File: config.mk
export PLATFORM = ihp-sg13g2
export DESIGN_NAME = inst_loader
export DESIGN_NICKNAME = d
export VERILOG_FILES = /design/src/rtl/inst_loader_pkg.sv /design/src/rtl/inst_loader_word_assembler.sv /design/src/rtl/inst_loader.sv
export SDC_FILE = /design/constraint.sdc
export NUM_CORES = 1
export LEC_CHECK = 0
export ABC_CLOCK_PERIOD_IN_PS = 1890
export CELL_PAD_IN_SITES_DETAIL_PLACEMENT = 1
export CELL_PAD_IN_SITES_GLOBAL_PLACEMENT = 2
export CORE_MARGIN = 20
export CORE_UTILIZATION = 35
export DETAILED_ROUTE_END_ITERATION = 12
export DONT_BUFFER_PORTS = 1
export PLACE_DENSITY = 0.68
export SLEW_MARGIN = 0
export SYNTH_ARGS = -nofsm -noshare
export SYNTH_HDL_FRONTEND = slang
export SYNTH_SLANG_ARGS = --single-unit
export TNS_END_PERCENT = 30
File: constraint.sdc
create_clock -name clk -period 1.89 [get_ports clk]
set_input_delay 0.0945 -clock clk [delete_from_list [all_inputs] [get_ports clk]]
set_output_delay 0.0945 -clock clk [all_outputs]
set_load 0.02 [all_outputs]
File: src/rtl/inst_loader_pkg.sv
// Shared definitions for the boot-time instruction loader: memory sizing and frame states.
package inst_loader_pkg;

    localparam int unsigned INST_ADDR_SIZE = 6;
    localparam int unsigned DEF_MAX_WORDS  = 1 << INST_ADDR_SIZE;

    localparam int unsigned STATE_W = 3;
    localparam logic [STATE_W-1:0] ST_CNT_HI = 3'd0;
    localparam logic [STATE_W-1:0] ST_CNT_LO = 3'd1;
    localparam logic [STATE_W-1:0] ST_DATA   = 3'd2;
    localparam logic [STATE_W-1:0] ST_CSUM   = 3'd3;
    localparam logic [STATE_W-1:0] ST_DONE   = 3'd4;
    localparam logic [STATE_W-1:0] ST_ERROR  = 3'd5;

endpackage

File: src/rtl/inst_loader_word_assembler.sv
// Byte-to-word assembly (MSB first), byte lane tracking and running XOR of frame bytes.
module word_assembler (
    input  logic        clk,
    input  logic        rst_n,
    input  logic        byte_en,
    input  logic        shift_en,
    input  logic [7:0]  data,
    output logic [7:0]  csum,
    output logic        word_done_c,
    output logic [31:0] word_c
);

    // Only the first three bytes of a word need holding; the fourth arrives with word_done_c.
    logic [23:0] shreg;
    logic [1:0]  lane;

    always_ff @(posedge clk or negedge rst_n) begin
        if (!rst_n) begin
            csum  <= 8'd0;
            shreg <= 24'd0;
            lane  <= 2'd0;
        end else begin
            if (byte_en) begin
                csum <= csum ^ data;
            end
            if (shift_en) begin
                shreg <= {shreg[15:0], data};
                lane  <= lane + 2'd1;
            end
        end
    end

    assign word_done_c = shift_en && (lane == 2'd3);
    assign word_c      = {shreg, data};

endmodule

File: src/rtl/inst_loader.sv
// Frame-receiving instruction-memory loader: writes assembled words, then raises lock on a good checksum.
module inst_loader
    import inst_loader_pkg::*;
#(
    parameter int unsigned ADDR_W    = INST_ADDR_SIZE,
    parameter int unsigned MAX_WORDS = DEF_MAX_WORDS
) (
    input  logic              clk,
    input  logic              rst_n,
    input  logic              rx_valid,
    input  logic [7:0]        rx_data,
    output logic              rx_ready,
    output logic              imem_we,
    output logic [ADDR_W-1:0] imem_addr,
    output logic [31:0]       imem_wdata,
    output logic              lock,
    output logic              err,
    output logic [ADDR_W:0]   words_loaded
);

    localparam int unsigned CNT_W = ADDR_W + 1;

    logic [STATE_W-1:0] state;
    logic [STATE_W-1:0] state_nxt;
    logic [7:0]         cnt_hi;
    logic [CNT_W-1:0]   count;
    logic [15:0]        frame_cnt_c;
    logic               accept_c;
    logic               cnt_hi_ld;
    logic               count_ld;
    logic               we_nxt;
    logic [7:0]         csum;
    logic               word_done_c;
    logic [31:0]        word_c;

    assign accept_c    = rx_valid && rx_ready;
    assign frame_cnt_c = {cnt_hi, rx_data};

    word_assembler u_asm (
        .clk         (clk),
        .rst_n       (rst_n),
        .byte_en     (accept_c && (state != ST_CSUM)),
        .shift_en    (accept_c && (state == ST_DATA)),
        .data        (rx_data),
        .csum        (csum),
        .word_done_c (word_done_c),
        .word_c      (word_c)
    );

    // Next-state and write-strobe decode.
    always_comb begin
        state_nxt = state;
        cnt_hi_ld = 1'b0;
        count_ld  = 1'b0;
        we_nxt    = 1'b0;
        case (state)
            ST_CNT_HI: begin
                if (accept_c) begin
                    cnt_hi_ld = 1'b1;
                    state_nxt = ST_CNT_LO;
                end
            end
            ST_CNT_LO: begin
                if (accept_c) begin
                    if (frame_cnt_c > 16'(MAX_WORDS)) begin
                        state_nxt = ST_ERROR;
                    end else if (frame_cnt_c == 16'd0) begin
                        state_nxt = ST_CSUM;
                    end else begin
                        count_ld  = 1'b1;
                        state_nxt = ST_DATA;
                    end
                end
            end
            ST_DATA: begin
                if (word_done_c) begin
                    we_nxt = 1'b1;
                    if ((words_loaded + CNT_W'(1)) == count) begin
                        state_nxt = ST_CSUM;
                    end
                end
            end
            ST_CSUM: begin
                if (accept_c) begin
                    state_nxt = (rx_data == csum) ? ST_DONE : ST_ERROR;
                end
            end
            ST_DONE:  state_nxt = ST_DONE;
            ST_ERROR: state_nxt = ST_ERROR;
            default:  state_nxt = ST_ERROR;
        endcase
    end

    always_ff @(posedge clk or negedge rst_n) begin
        if (!rst_n) begin
            state        <= ST_CNT_HI;
            rx_ready     <= 1'b1;
            imem_we      <= 1'b0;
            imem_addr    <= '0;
            imem_wdata   <= 32'd0;
            lock         <= 1'b0;
            err          <= 1'b0;
            words_loaded <= '0;
            cnt_hi       <= 8'd0;
            count        <= '0;
        end else begin
            state    <= state_nxt;
            rx_ready <= (state_nxt != ST_DONE) && (state_nxt != ST_ERROR);
            imem_we  <= we_nxt;
            lock     <= (state_nxt == ST_DONE);
            err      <= (state_nxt == ST_ERROR);
            if (cnt_hi_ld) begin
                cnt_hi <= rx_data;
            end
            // Count already range-checked against MAX_WORDS, so it fits CNT_W bits.
            if (count_ld) begin
                count <= CNT_W'(frame_cnt_c);
            end
            if (we_nxt) begin
                imem_addr    <= words_loaded[ADDR_W-1:0];
                imem_wdata   <= word_c;
                words_loaded <= words_loaded + CNT_W'(1);
            end
        end
    end

endmodule

==> flow_summary.json <==
{
  "wire_per_inst_um": 39.52,
  "antenna_cells": 0,
  "synth_area_leaders": "dfrbpq_1 (64%), mux2_1 (17%), xnor2_1 (3.2%), xor2_1 (2.6%), nand2_1 (2.0%)",
  "cp-end-kind": "flip-flop",
  "timing.final.crit_share_pct": 70.72,
  "die_area_um2": 35660,
  "tap_cells": 0,
  "max_slew_margin_pct": 88.59,
  "clock_latency_ns": 0.31,
  "status": "complete, but fails checks",
  "num_io_pins": 60,
  "post-cts-setup-buffers": 0,
  "antenna_found_initial": 0,
  "portBuffers": 0,
  "power.share.clock_pct": 34.8,
  "hold_path_class": "input pin to asynchronous set/reset pin",
  "yosysUniqueCellTypes": 32,
  "fmax_mhz": 748.2,
  "cp_cell_sequence": "nor2b_2 > nand4_1 > buf_4 > buf_1 > nor2_1 > xor2_1",
  "numCtsBuffers": 17,
  "synth_top_area_share_pct": 63.80,
  "timing.rr.start": "state[1]",
  "placed_cell_area_um2": 7733,
  "clk_pin_slew_ns": 0.03,
  "synth_area_per_cell_um2": 25.02,
  "path_class": "flip-flop to flip-flop",
  "crit_family": "simple AND/OR/NAND/NOR gates",
  "slew_viol_final": 0,
  "yosysSeqAreaShare_pct": 63.80,
  "dr.pass1.iters": 4,
  "fin_hold_ws_ns": -0.07351,
  "crit_path_start_kind": "flip-flop",
  "syn_inst": 310,
  "seqPwrFrac_pct": 59.7,
  "path_depth": 6,
  "rr_worst_depth": 6,
  "cts_buffer_depth": 2,
  "period_needed_ns": 1.337,
  "antenna_left": 0,
  "failed_checks": "hold timing, fanout limit",
  "synth_fp_nets": 321,
  "vdd_drop_max_uv": 5275,
  "maxCapViolCount": 0,
  "grt_pass1_vias": 2734,
  "area_delta_synth_final_pct": 13.64,
  "gp_congestion": 0.5061,
  "ys_ff_latch": 101,
  "metal2_length_um": 7163,
  "crit_start": "state[1]",
  "grt_pass1_wl_um": 20870,
  "num_rows": 38,
  "vias": 2453,
  "crit_fanout": 8,
  "combPwrFrac_pct": 5.5,
  "track_usage_pct": 5.423,
  "grt_max_degree": 50,
  "skew_ns": 0.02391,
  "critical_path_required_ns": 2.05,
  "drt-vias-per-instance": 6.739,
  "critical_path.max_stage_delay_ns": 0.25,
  "core-area_um2": 21300,
  "p_leak_uw": 0.8199,
  "die_y_um": 188.9,
  "layout.nets": 366,
  "rsz0062_at_grt": "false",
  "initialDrtViolationCount": 117,
  "timing.rr.end": "words_loaded[3]",
  "layout-drive-gt1-share_pct": 6.868,
  "cts_max_level": 4,
  "route.metal4.wl_um": 64,
  "setup_viol": 0,
  "power_density_nw_per_um2": 627.8,
  "grt_overflow": 0,
  "cts_tree": "done",
  "clock_sinks": 101,
  "drc": 0,
  "power.internal_uw": 4635,
  "r2r_slack_ns": 0.55,
  "crit_slowest_cell": "nand4_1",
  "p_switching_uw": 896.9,
  "die_x_um": 188.9,
  "yosys.area.top_type": "dfrbpq_1",
  "stdcell_area_um2": 8813,
  "fill_cells": 1307,
  "swShare_pct": 16.21,
  "setup_tns_ns": 0,
  "crit_end": "words_loaded[3]",
  "synth_warnings": 1,
  "tightestPinTransition_ns": 0.2861,
  "hold_violations": 44,
  "drt-total-wl_um": 14380,
  "drv_fanout": 1,
  "cp_num_buf_inv": 2,
  "syn_area_um2": 7755,
  "cts_root_buf": "buf_8",
  "start_util_pct": 36.40,
  "dp_hpwl_um": 8867,
  "cp.arrival_ns": 1.50,
  "dr_wl_metal3_um": 7156
}
-- power groups by stage --
stage	Clock [uW]	Sequential (uW)	Combinational (uW)
floorplan	0	3300	217
global placement	0	3320	249
detailed placement	0	3320	260
CTS	1970	3300	305
global route	2050	3310	340
finish	1920	3300	307
-- flip-flops by register name, summed over array words and instances, names as in the netlist --
| signal | cells |
|---|---|
| u_asm.lane | 2 |
| imem_we | 1 |
| err | 1 |
| u_asm.shreg | 24 |
| words_loaded | 7 |
| imem_addr | 6 |
| imem_wdata | 32 |
| rx_ready | 1 |
| u_asm.csum | 8 |
| cnt_hi | 8 |
| state | 3 |
| count | 7 |
| lock | 1 |
-- metrics by stage --
| stage | instances | setup WS, ns | hold slack [ns] | utilization, % | power (uW) |
|---|---|---|---|---|---|
| after detailed placement | 315 | 0.5697 | 0.2213 | 36.30 | 3585 |
| after CTS | 356 | 0.5525 | 0.004089 | 41.09 | 5571 |
| after global routing | 364 | 0.4165 | 0.03216 | 41.36 | 5700 |
| final | 364 | 0.5534 | -0.07351 | 41.36 | 5533 |
| after floorplan | 310 | 0.7857 | 0.1915 | - | 3517 |
| after global placement | 315 | 0.5717 | 0.2163 | 36.30 | 3572 |
-- what timing repair did --
action,in CTS,in global routing
hold buffers,13,0
endpoints found under the hold margin,51,0
gates resized for setup,0,0
-- per-layer routing --
| layer | track usage, % | part of all wire [%] |
|---|---|---|
| Metal5 | 0 | 0 |
| Metal4 | 0 | 0.44 |
| Metal2 | 12.37 | 50 |
| Metal3 | 9.597 | 50 |
-- cell type report --
| cell class | instances | area, um^2 | area share, % |
|---|---|---|---|
| clock buffer | 17 | 749.3 | 8.503 |
| clock inverter | 11 | 59.88 | 0.6794 |
| sequential | 101 | 4948 | 56.15 |
| multi-input combinational | 191 | 2611 | 29.63 |
| inverter | 8 | 43.55 | 0.4941 |
| timing repair buffer | 36 | 401.0 | 4.550 |
-- worst min path at each step --
stage,start,to,slack [ns],cells past startpoint
floorplan,rst_n,cnt_hi[0],0.19,0
global placement,rx_data[6],u_asm.csum[6],0.22,2
detailed placement,rx_data[2],u_asm.csum[2],0.22,2
CTS,rst_n,imem_wdata[13],0.004,0
global route,rst_n,count[3],0.03,0
finish,rst_n,state[0],-0.07,0
-- placed cells by master, fill, tap and decap left out, types with 3 or more instances in the layout --
master           n
a21oi_1          6
a221oi_1         3
and4_1           3
buf_1           20
buf_16          16
buf_4            3
dfrbpq_1       101
dlygate4sd3_1   13
inv_1           19
mux2_1          71
nand2_1         21
nand3_1          5
nor2_1           7
nor2b_1          5
nor3_1           4
nor4_1           7
o21ai_1          8
xnor2_1         17
xor2_1          14
-- synth_stat cells, drive strengths merged --
| master | count |
|---|---|
| a21o | 2 |
| a21oi | 7 |
| a221oi | 3 |
| and2 | 2 |
| and3 | 2 |
| and4 | 3 |
| buf | 10 |
| dfrbpq | 101 |
| inv | 8 |
| mux2 | 72 |
| nand2 | 21 |
| nand2b | 2 |
| nand3 | 5 |
| nand3b | 1 |
| nand4 | 2 |
| nor2 | 8 |
| nor2b | 6 |
| nor3 | 4 |
| nor4 | 8 |
| o21ai | 8 |
| or2 | 1 |
| or3 | 1 |
| or4 | 2 |
| xnor2 | 17 |
| xor2 | 14 |
-- cells by family after synthesis --
family	after synthesis	share of synthesized area, %
flip-flops	101	63.80
multiplexers	72	16.87
AND/OR/NAND/NOR	68	8.283
XOR/XNOR	31	5.803
AO/OA/AOI/OAI	20	2.714
buffers and inverters	18	2.527
(Power assumes the default switching activity.)
